File: src/rtl/keypad_pkg.sv
// Shared constants and scan-state encoding for the 4x4 keypad scanner.
package keypad_pkg;

    localparam int unsigned NUM_ROWS = 4;
    localparam int unsigned NUM_COLS = 4;
    localparam int unsigned NUM_KEYS = NUM_ROWS * NUM_COLS;

    typedef enum logic [0:0] {
        StIdle = 1'b0,
        StScan = 1'b1
    } scan_state_e;

endpackage

File: src/rtl/sync_2ff.sv
// Two-flop synchronizer for asynchronous inputs. It resets to all ones,
// which matches the idle level of pulled-up lines.
module sync_2ff #(
    parameter int unsigned WIDTH = 4
) (
    input  logic             clk_i,
    input  logic             reset_i,
    input  logic [WIDTH-1:0] d_i,
    output logic [WIDTH-1:0] q_o
);

    logic [WIDTH-1:0] meta_q;
    logic [WIDTH-1:0] sync_q;

    always_ff @(posedge clk_i) begin
        if (reset_i) begin
            meta_q <= '1;
            sync_q <= '1;
        end else begin
            meta_q <= d_i;
            sync_q <= meta_q;
        end
    end

    assign q_o = sync_q;

endmodule

File: src/rtl/keypad_scanner.sv
// 4x4 matrix keypad scanner. Each row is driven low for SCAN_DIV cycles and
// complete scans are debounced over DEBOUNCE_SCANS before the key vector is published.
module keypad_scanner
    import keypad_pkg::*;
#(
    parameter int unsigned SCAN_DIV       = 1000,
    parameter int unsigned DEBOUNCE_SCANS = 4
) (
    input  logic                clk,
    input  logic                reset,
    input  logic                enable,
    input  logic [NUM_COLS-1:0] col_in,
    output logic [NUM_ROWS-1:0] row_out,
    output logic [NUM_KEYS-1:0] keys_out,
    output logic                keys_valid_out,
    output logic                any_key_out
);

    localparam logic [15:0] CntLast   = 16'(SCAN_DIV - 1);
    localparam logic [3:0]  StableMax = 4'(DEBOUNCE_SCANS);

    scan_state_e         state_q, state_d;
    logic [1:0]          row_q, row_d;
    logic [15:0]         cnt_q, cnt_d;
    logic [NUM_KEYS-1:0] scan_vec_q, scan_vec_d;
    logic [NUM_KEYS-1:0] cand_q, cand_d;
    logic [3:0]          stable_q, stable_d;
    logic [NUM_KEYS-1:0] keys_q, keys_d;
    logic                valid_q, valid_d;
    logic [NUM_KEYS-1:0] new_vec;
    logic [NUM_COLS-1:0] col_sync;

    sync_2ff #(
        .WIDTH (NUM_COLS)
    ) u_col_sync (
        .clk_i   (clk),
        .reset_i (reset),
        .d_i     (col_in),
        .q_o     (col_sync)
    );

    always_comb begin
        state_d    = enable ? StScan : StIdle;
        row_d      = row_q;
        cnt_d      = cnt_q;
        scan_vec_d = scan_vec_q;
        cand_d     = cand_q;
        stable_d   = stable_q;
        keys_d     = keys_q;
        valid_d    = 1'b0;

        // Scan vector with the row being sampled this cycle merged in.
        new_vec = scan_vec_q;
        new_vec[{row_q, 2'b00} +: NUM_COLS] = ~col_sync;

        if (state_q == StIdle) begin
            row_d = 2'd0;
            cnt_d = 16'd0;
        end else if (cnt_q == CntLast) begin
            cnt_d      = 16'd0;
            row_d      = row_q + 2'd1;
            scan_vec_d = new_vec;
            if (row_q == 2'd3) begin
                if (new_vec == cand_q) begin
                    if (stable_q < StableMax) begin
                        stable_d = stable_q + 4'd1;
                    end
                end else begin
                    cand_d   = new_vec;
                    stable_d = 4'd1;
                end
                if ((stable_d == StableMax) && (cand_d != keys_q)) begin
                    keys_d  = cand_d;
                    valid_d = 1'b1;
                end
            end
        end else begin
            cnt_d = cnt_q + 16'd1;
        end
    end

    always_ff @(posedge clk) begin
        if (reset) begin
            state_q    <= StIdle;
            row_q      <= 2'd0;
            cnt_q      <= 16'd0;
            scan_vec_q <= '0;
            cand_q     <= '0;
            stable_q   <= 4'd0;
            keys_q     <= '0;
            valid_q    <= 1'b0;
        end else begin
            state_q    <= state_d;
            row_q      <= row_d;
            cnt_q      <= cnt_d;
            scan_vec_q <= scan_vec_d;
            cand_q     <= cand_d;
            stable_q   <= stable_d;
            keys_q     <= keys_d;
            valid_q    <= valid_d;
        end
    end

    // Outputs are decoded from registers only, so col_in never reaches them combinationally.
    always_comb begin
        row_out = 4'hF;
        if (state_q == StScan) begin
            row_out = ~(4'b0001 << row_q);
        end
    end

    assign keys_out       = keys_q;
    assign keys_valid_out = valid_q;
    assign any_key_out    = |keys_q;

endmodule

File: config.mk
export PLATFORM = ihp-sg13g2
export DESIGN_NAME = keypad_scanner
export DESIGN_NICKNAME = d
export VERILOG_FILES = /design/src/rtl/keypad_pkg.sv /design/src/rtl/sync_2ff.sv /design/src/rtl/keypad_scanner.sv
export SDC_FILE = /design/constraint.sdc
export NUM_CORES = 1
export LEC_CHECK = 0
export BUFFER_PORTS_ARGS = -buffer_cell sg13g2_buf_2
export CAP_MARGIN = 20
export CORE_MARGIN = 18
export CORE_UTILIZATION = 50
export CTS_CLUSTER_SIZE = 5
export DETAILED_ROUTE_END_ITERATION = 12
export PLACE_DENSITY_LB_ADDON = 0.08
export SLEW_MARGIN = 20
export SYNTH_ARGS = -nofsm -noshare
export SYNTH_HDL_FRONTEND = slang
export SYNTH_HIERARCHICAL = 1
export SYNTH_SLANG_ARGS = --single-unit
export TNS_END_PERCENT = 1
File: constraint.sdc
create_clock -name clk -period 4.4 [get_ports clk]
set_input_delay 0.22 -clock clk [delete_from_list [all_inputs] [get_ports clk]]
set_output_delay 0.22 -clock clk [all_outputs]
set_load 0.02 [all_outputs]
==> qor.yml, run 1 <==
status:
  status: "finished with violations"
  violations: "fanout limit"
yosys:
  synth_most_common_cell: "dfrbpq_1"
  synth_top_area_cell: "dfrbpq_1"
  synthCells: 585
  synth_area_um2: 8960
  synth.area.top_cells: "dfrbpq_1 (44%), nor2_1 (4.9%), nand2b_1 (4.7%), nand2_1 (4.5%), a21oi_1 (3.8%)"
  yosysWarnings: 4
  synth_top_area_share_pct: 43.8
  avgSynthCellArea_um2: 15.3
  ys_ff_latch: 80
  yosys-top-cells-count: "dfrbpq_1 (80), nor2_1 (61), nand2_1 (55)"
  synth_seq_area_share_pct: 43.8
  synth.distinct_cells: 39
  synth_flop_cell: "dfrbpq_1"
placement:
  portBuffers: 28
  pre_cts_slack_ps: 1680
  detailed_place_hpwl_um: 13900
  globalplace.congestion: 0.558
sta:
  hold_ws_ps: 37.1
  setup_viol: 0
  relSlewSlack_pct: 86.3
  worst_pin_slew_ps: 343
  grt_setup_unrepaired: "no"
  fin_skew_ps: 6.77
  fin_ws_ps: 1620
  fin_setup_tns_ps: 0
  drv_fanout: 1
  finalMaxSlewViolations: 0
  fin_crit_ps: 2780
  hold_viol_final: 0
  fmax_mhz: 360
  post-route-period-util_pct: 63.2
layout:
  fin_util_pct: 55.8
  num-nets-final: 708
  synthToLayoutAreaGrowth_pct: 9.93
  n_antenna_cell: 0
  drive_above_1_share_pct: 12.0
routing:
  postRouteAntennaNets: 0
  wire_per_inst_um: 25.5
  drt_pass1_iterations: 4
  avgViaCountPerCell: 6.08
  drcViolationCount: 0
  wirelength_um: 17800
  drtIter0Drc: 250
  num_vias: 4252
global_route:
  grt_max_degree: 17
  track_usage_pct: 8.73
  antenna_found_initial: 0
  grt_overflow_total: 0
  grt_pass1_vias: 4166
  grt_pass1_wl_um: 28300
floorplanning:
  taps: 0
  core_region_area_um2: 17700
  start_util_pct: 50.7
  row_count: 35
  die-area_um2: 28800
  io_pins: 29
  die_h_um: 170
  die_w_um: 170
setup_path:
  r2r-end: "keys_out[8]$_SDFFE_PP0P_"
  worstPathMaxFanout: 8
  rr_worst_depth: 12
  worstSetupPathType: "reg2reg"
  crit_chain: "buf_1 > and2_1 > buf_1 > a221oi_1 > or4_1 > nor4_2 > and4_1 > buf_1 > buf_1 > buf_1 > nand2b_1 > a21oi_2"
  ff2ff_setup_slack_ps: 1620
  crit_top_cell: "buf_1"
  worstPathArrival_ps: 2990
  r2r_start: "row_q[1]$_SDFFE_PP0P_"
  endpoint_kind: "flop"
  critPathLaunchType: "flop"
  slowest_delay_ps: 310
  required_ps: 4610
  cp_slowest_cell: "and4_1"
min_path:
  min_to: "stable_q[1]$_SDFFE_PP0P_"
  hold_path_startpoint: "reset"
  whs_path_depth: 2
  hp-class: "in2reg"
power_and_ir_drop:
  finalPower_uw: 1480
  ir_worst_vdd_mv: 3.87
  static-leakage-power_uw: 0.522
  power.density_nw_per_um2: 151
clock_network:
  clock_latency_ps: 340
  ctsResizeCount: 0
  root_buffer: "buf_4"
  ctsHoldBuffers: 0
  cts.clk_slew.worst_paths_ps: 30
  cts_setup_buffers: 0
  cts_tree: "done"
  clock_path_buffers: 2
  numCtsBuffers: 17
  h-tree-depth: 4
  clock_sinks: 80
job:
  max_cap_viol_count: 0
-- cell usage in the layout (no fill, tap or decap), types with 16 or more instances in the layout --
| master | n |
|---|---|
| a21oi_1 | 38 |
| inv_1 | 35 |
| dfrbpq_1 | 80 |
| buf_1 | 36 |
| buf_8 | 16 |
| tiehi | 80 |
| nor2_1 | 61 |
| nand2_1 | 55 |
| buf_2 | 28 |
| xnor2_1 | 20 |
| o21ai_1 | 28 |
| nand2b_1 | 46 |
-- cell type report --
class / instances / area [um^2]
repair buffers: 64 / 515
tie cells: 80 / 581
clock buffers: 17 / 392
inverters: 37 / 205
flip-flops and latches: 80 / 3920
fillers: 1012 / 7810
multi-input cells: 421 / 4230
-- report_power, final --
part           switching [uW]  internal, uW
registers                3.61           981
clock network             191           274
logic                    25.4          9.30
-- how the worst max path moves through the flow --
stage | from | endpoint | cells after the start
3_5_place_dp | row_q[1]$_SDFFE_PP0P_ | keys_out[9]$_SDFFE_PP0P_ | 12
5_1_grt | row_q[1]$_SDFFE_PP0P_ | keys_out[8]$_SDFFE_PP0P_ | 12
3_3_place_gp | row_q[1]$_SDFFE_PP0P_ | keys_out[8]$_SDFFE_PP0P_ | 12
4_1_cts | row_q[1]$_SDFFE_PP0P_ | keys_out[8]$_SDFFE_PP0P_ | 12
6_report | row_q[1]$_SDFFE_PP0P_ | keys_out[8]$_SDFFE_PP0P_ | 12
2_1_floorplan | row_q[0]$_SDFFE_PP0P_ | keys_out[12]$_SDFFE_PP0P_ | 12
-- sequential cells by signal (all words and copies together), names as in the netlist --
signal	flops
cand_q	16
cnt_q	16
keys_out	16
scan_vec_q	16
stable_q	4
u_col_sync/meta_q	4
u_col_sync/q_o	4
row_q	2
keys_valid_out	1
state_q	1
-- worst max-delay path: cells and delay by family, from the launching register on --
family / cells / cell delay [ps]
AOI/OAI and AO/OA: 2 / 190
DFF: 1 / 260
buffers and inverters: 5 / 970
and+or+nand+nor: 5 / 1210
-- through the flow --
| step | area (um^2) | cells |
|---|---|---|
| final | 9840 | 699 |
| after CTS | 9840 | 699 |
| after floorplan | 9520 | 663 |
| after detailed placement | 9450 | 682 |
| after global placement | 9450 | 682 |
| after global routing | 9840 | 699 |
-- layer usage --
layer / up-vias / part of all wire, % / global-route usage [%] / routed length (um)
Metal5: - / 0.22 / 0 / 40
Metal4: 4 / 6.6 / 0.571 / 1180
Metal3: 179 / 42 / 13.2 / 7580
Metal2: 1919 / 51 / 22.3 / 9040
Metal1: 2150 / - / - / -
-- cells by family after synthesis --
| kind of cell | after synthesis | synth area share [%] |
|---|---|---|
| mux | 12 | 2.47 |
| other cells | 2 | 0.162 |
| xor+xnor | 32 | 5.19 |
| compound gates | 107 | 12.7 |
| buf+inv | 82 | 8.81 |
| simple gates | 270 | 26.9 |
| flops | 80 | 43.8 |
(Power assumes the default switching activity.)
==> run 2, diff against run 1 <==
clock period = 2.3 ns   (was 4.4 ns; I/O delays follow)
==> qor.yml, run 2 (synthesis results as in run 1) <==
sta:
  fin_skew_ps: 6.77
  fin_crit_ps: 2140
  fmax_mhz: 468
  drv_fanout: 1
  post-route-period-util_pct: 92.9
  hold_ws_ps: 25.0
  setup_viol: 0
  relSlewSlack_pct: 87.8
  grt_setup_unrepaired: "no"
  finalMaxSlewViolations: 0
  hold_viol_final: 0
  fin_setup_tns_ps: 0
  worst_pin_slew_ps: 307
global_route:
  grt_pass1_wl_um: 27900
  antenna_found_initial: 0
  track_usage_pct: 8.59
  grt_max_degree: 17
  grt_pass1_vias: 4159
  grt_overflow_total: 0
routing:
  drtIter0Drc: 302
  metal2_length_um: 9020
  wire_per_inst_um: 24.8
  avgViaCountPerCell: 5.95
  num_vias: 4228
  wirelength_um: 17600
  routed-wl-metal4_um: 1070
  drcViolationCount: 0
  wl_metal3_um: 7520
  postRouteAntennaNets: 0
  drt_pass1_iterations: 5
setup_path:
  r2r-end: "keys_out[9]$_SDFFE_PP0P_"
  endpoint_kind: "flop"
  worstPathArrival_ps: 2340
  required_ps: 2500
  critPathLaunchType: "flop"
  critPathCapture: "keys_out[9]$_SDFFE_PP0P_"
  r2r_start: "row_q[1]$_SDFFE_PP0P_"
  ff2ff_setup_slack_ps: 160
  worstPathMaxFanout: 8
  rr_worst_depth: 11
  cp-startpoint: "row_q[1]$_SDFFE_PP0P_"
  worstSetupPathType: "reg2reg"
floorplanning:
  row_count: 35
  taps: 0
  core_region_area_um2: 17700
  io_pins: 29
  die_w_um: 170
  die-area_um2: 28800
  die_h_um: 170
  start_util_pct: 50.7
clock_network:
  clock_latency_ps: 330
  cts_tree: "done"
  clock_sinks: 80
  h-tree-depth: 4
  clock_path_buffers: 2
  numCtsBuffers: 17
  root_buffer: "buf_4"
  cts.clk_slew.worst_paths_ps: 30
  cts_setup_buffers: 0
placement:
  portBuffers: 28
  dp.cells: 689
  globalplace.congestion: 0.500
  detailed_place_hpwl_um: 13800
min_path:
  hp-class: "in2reg"
job:
  max_cap_viol_count: 0
status:
  violations: "fanout limit"
  status: "finished with violations"
power_and_ir_drop:
  finalPower_uw: 2830
  static-leakage-power_uw: 0.521
  ir_worst_vdd_mv: 3.99
  power.density_nw_per_um2: 283
layout:
  fillers: 992
  num-nets-final: 720
  n_antenna_cell: 0
  stdcell_count: 711
  fin_util_pct: 56.6
  drive_above_1_share_pct: 12.8
  final_cell_mix: "dfrbpq_1 (80), tiehi (80), nor2_1 (61)"
  synthToLayoutAreaGrowth_pct: 11.6
run 2: metrics by stage:
stage / instance area [um^2] / setup slack [ps]
after floorplan: 9520 / 566
after global placement: 9520 / 178
after detailed placement: 9520 / 66.9
after CTS: 9990 / 63.5
after global routing: 10000 / 21.3
final: 10000 / 163
run 2: worst min path at each step:
stage | start | end | slack, ps | cells after the start
after floorplan | enable | state_q$_SDFF_PP0_ | 210 | 1
after CTS | reset | u_col_sync/meta_q[2]$_SDFF_PP1_ | 10 | 2
final | reset | u_col_sync/meta_q[2]$_SDFF_PP1_ | 20 | 2
after detailed placement | u_col_sync/meta_q[3]$_SDFF_PP1_ | u_col_sync/q_o[3]$_SDFF_PP1_ | 270 | 1
after global routing | reset | u_col_sync/meta_q[0]$_SDFF_PP1_ | 10 | 2
after global placement | u_col_sync/meta_q[2]$_SDFF_PP1_ | u_col_sync/q_o[2]$_SDFF_PP1_ | 270 | 1
run 2: timing repair:
item | 4_1_cts | 5_1_grt
gates resized for setup | 0 | 3
endpoints found under the hold margin | 5 | 0
endpoints found under the setup margin | 0 | 14
hold buffers | 5 | 0
run 2: layout make-up:
cell class                 count  area [um^2]  share of cell area [%]
timing repair buffer          76          662                    6.63
inverter                      37          205                    2.05
tie                           80          581                    5.81
multi-input combinational    421         4240                    42.4
clock buffer                  17          392                    3.92
sequential                    80         3920                    39.2
run 2: critical path, cell delays in order, from the launching register on:
cell and delay (ps):
dfrbpq_1 250, buf_2 150, and2_2 180, buf_1 180, a21oi_1 70, or4_1 220
nor4_1 160, nand4_1 190, and4_2 230, buf_1 170, nand2b_1 130, a21oi_2 70
run 2: layer usage:
layer   up-vias  GRT usage (%)  part of all wire, %
Metal2     1887           22.3                   51
Metal1     2176              -                    -
Metal3      165           12.9                   43
Metal5        -              0                    0
Metal4        0          0.286                  6.1
run 2: report_power, final:
part	internal [uW]	switching, uW
clock network	524	346
registers	1880	4.39
logic	24.0	51.0
==> run 3, diff against run 2 <==
CELL_PAD_IN_SITES_DETAIL_PLACEMENT = 1   (was default)
CELL_PAD_IN_SITES_GLOBAL_PLACEMENT = 1   (was default)
CORE_UTILIZATION = 44   (was 50)
==> qor.yml, run 3 (synthesis results as in run 1) <==
status:
  status: "finished with violations"
  violations: "fanout limit"
routing:
  drt_pass1_iterations: 4
  wire_per_inst_um: 27.5
  drcViolationCount: 0
  num_vias: 4211
  avgViaCountPerCell: 5.84
  wirelength_um: 19800
  drtIter0Drc: 246
  postRouteAntennaNets: 0
layout:
  synthToLayoutAreaGrowth_pct: 16.9
  stdcell_count: 721
  fillers: 1380
  fin_util_pct: 52.7
  drive_above_1_share_pct: 13.2
  num-nets-final: 730
  final_cell_mix: "dfrbpq_1 (80), tiehi (80), nor2_1 (61)"
  n_antenna_cell: 0
power_and_ir_drop:
  p_clk_share_pct: 43.0
  power.density_nw_per_um2: 329
  pwr-share-seq_pct: 54.8
  finalPower_uw: 3440
  p_comb_share_pct: 2.2
  sw_frac_of_total_pct: 14.4
  ir_worst_vdd_mv: 3.50
  power.internal_uw: 2940
  static-leakage-power_uw: 0.572
  power.switching_uw: 497
min_path:
  hold_path_startpoint: "u_col_sync/meta_q[0]$_SDFF_PP1_"
  hp-class: "reg2reg"
floorplanning:
  die_h_um: 179
  start_util_pct: 45.1
  core_region_area_um2: 19900
  taps: 0
  die-area_um2: 31900
  row_count: 37
  io_pins: 29
  die_w_um: 179
job:
  max_cap_viol_count: 0
global_route:
  busiest_layer: "Metal2"
  grt_util_metal3_pct: 12.9
  antenna_found_initial: 0
  grt_overflow_total: 0
  grt_use_metal4_pct: 0.383
  grt_max_degree: 17
  grt_pass1_vias: 4434
  track_usage_pct: 8.75
  grt_pass1_wl_um: 31100
  metal2_usage_pct: 22.9
clock_network:
  numCtsBuffers: 17
  clock_sinks: 80
  cts.clk_slew.worst_paths_ps: 30
  clock_latency_ps: 310
  clock_path_buffers: 2
  root_buffer: "buf_8"
  cts_tree: "done"
  h-tree-depth: 4
sta:
  fmax_mhz: 482
  fin_ws_ps: 223
  relSlewSlack_pct: 85.0
  worst_pin_slew_ps: 377
  grt_setup_unrepaired: "no"
  drv_fanout: 1
  hold_viol_final: 0
  finalMaxSlewViolations: 0
  setup_viol: 0
  fin_setup_tns_ps: 0
  post-route-period-util_pct: 90.3
  fin_skew_ps: 18.1
  fin_crit_ps: 2080
setup_path:
  worstPathArrival_ps: 2260
  path_delay_family: "simple AND/OR/NAND/NOR gates"
  worstSetupPathType: "reg2reg"
  critical_path_buf_inv_count: 3
  slowest_delay_ps: 270
  r2r_start: "row_q[0]$_SDFFE_PP0P_"
  crit_chain: "buf_2 > and2_2 > mux2_1 > a221oi_1 > and4_1 > nand4_1 > and4_2 > buf_8 > buf_8 > nand2b_1 > a21oi_2"
  worstPathMaxFanout: 8
  cp_slowest_cell: "dfrbpq_1"
  cp-startpoint: "row_q[0]$_SDFFE_PP0P_"
  required_ps: 2480
  endpoint_kind: "flop"
  critPathLaunchType: "flop"
  crit_top_cell: "buf_8"
placement:
  pre_cts_slack_ps: 77.4
  dp.cells: 694
  globalplace.congestion: 0.455
  detailed_place_hpwl_um: 15500
  portBuffers: 28
## run 3: cell types whose count changed in the layout (fill, tap and decap cells not counted)
cell / previous run / this run
buf_16: 0 / 16
buf_1: 38 / 43
dlygate4sd3_1: 5 / 6
buf_4: 2 / 0
buf_2: 32 / 35
buf_8: 16 / 3
## run 3: power groups by stage
stage / sequential (uW) / clock, uW / combinational (uW)
after floorplan: 1900 / 0 / 48.9
after global placement: 1900 / 0 / 67.9
after detailed placement: 1900 / 0 / 68.7
after CTS: 1880 / 1510 / 74.2
after global routing: 1880 / 1580 / 87.4
final: 1880 / 1480 / 77.3
## run 3: metrics by stage
step	hold slack (ps)	cell area, um^2
floorplan	205	9520
global placement	268	9580
detailed placement	273	9580
CTS	11.9	10400
global route	287	10500
finish	283	10500
## run 3: path summary, 6_finish.rpt
path	end	slack (ps)	cells past startpoint
setup / recovery	keys_out[15]$_SDFFE_PP0P_	220	11
hold / removal	u_col_sync/q_o[0]$_SDFF_PP1_	280	1
setup reg to reg	keys_out[15]$_SDFFE_PP0P_	220	11
hold reg to reg	u_col_sync/q_o[0]$_SDFF_PP1_	280	1
## run 3: area by class of cell
type | count | area [um^2] | share of cell area (%)
clock buffer | 17 | 749 | 7.16
inverter | 37 | 205 | 1.96
multi-input combinational | 421 | 4240 | 40.5
sequential | 80 | 3920 | 37.4
tie | 80 | 581 | 5.55
timing repair buffer | 86 | 775 | 7.40
## run 3: what timing repair did
item	CTS	global route
setup endpoints to repair	0	11
endpoints found under the hold margin	5	1
gates resized for setup	0	3
setup buffers	0	4
hold buffers	5	1
## run 3: worst register-to-register path, stage by stage, from the launching register on
cell,delay (ps)
dfrbpq_1,270
buf_2,180
and2_2,190
mux2_1,240
a221oi_1,200
and4_1,200
nand4_1,120
and4_2,210
buf_8,110
buf_8,80
nand2b_1,100
a21oi_2,60
## run 3: layer usage
layer   routed length, um  share of wire [%]
Metal2              10700                 54
Metal3               8230                 42
Metal4                879                4.4
Metal5                  0                  0
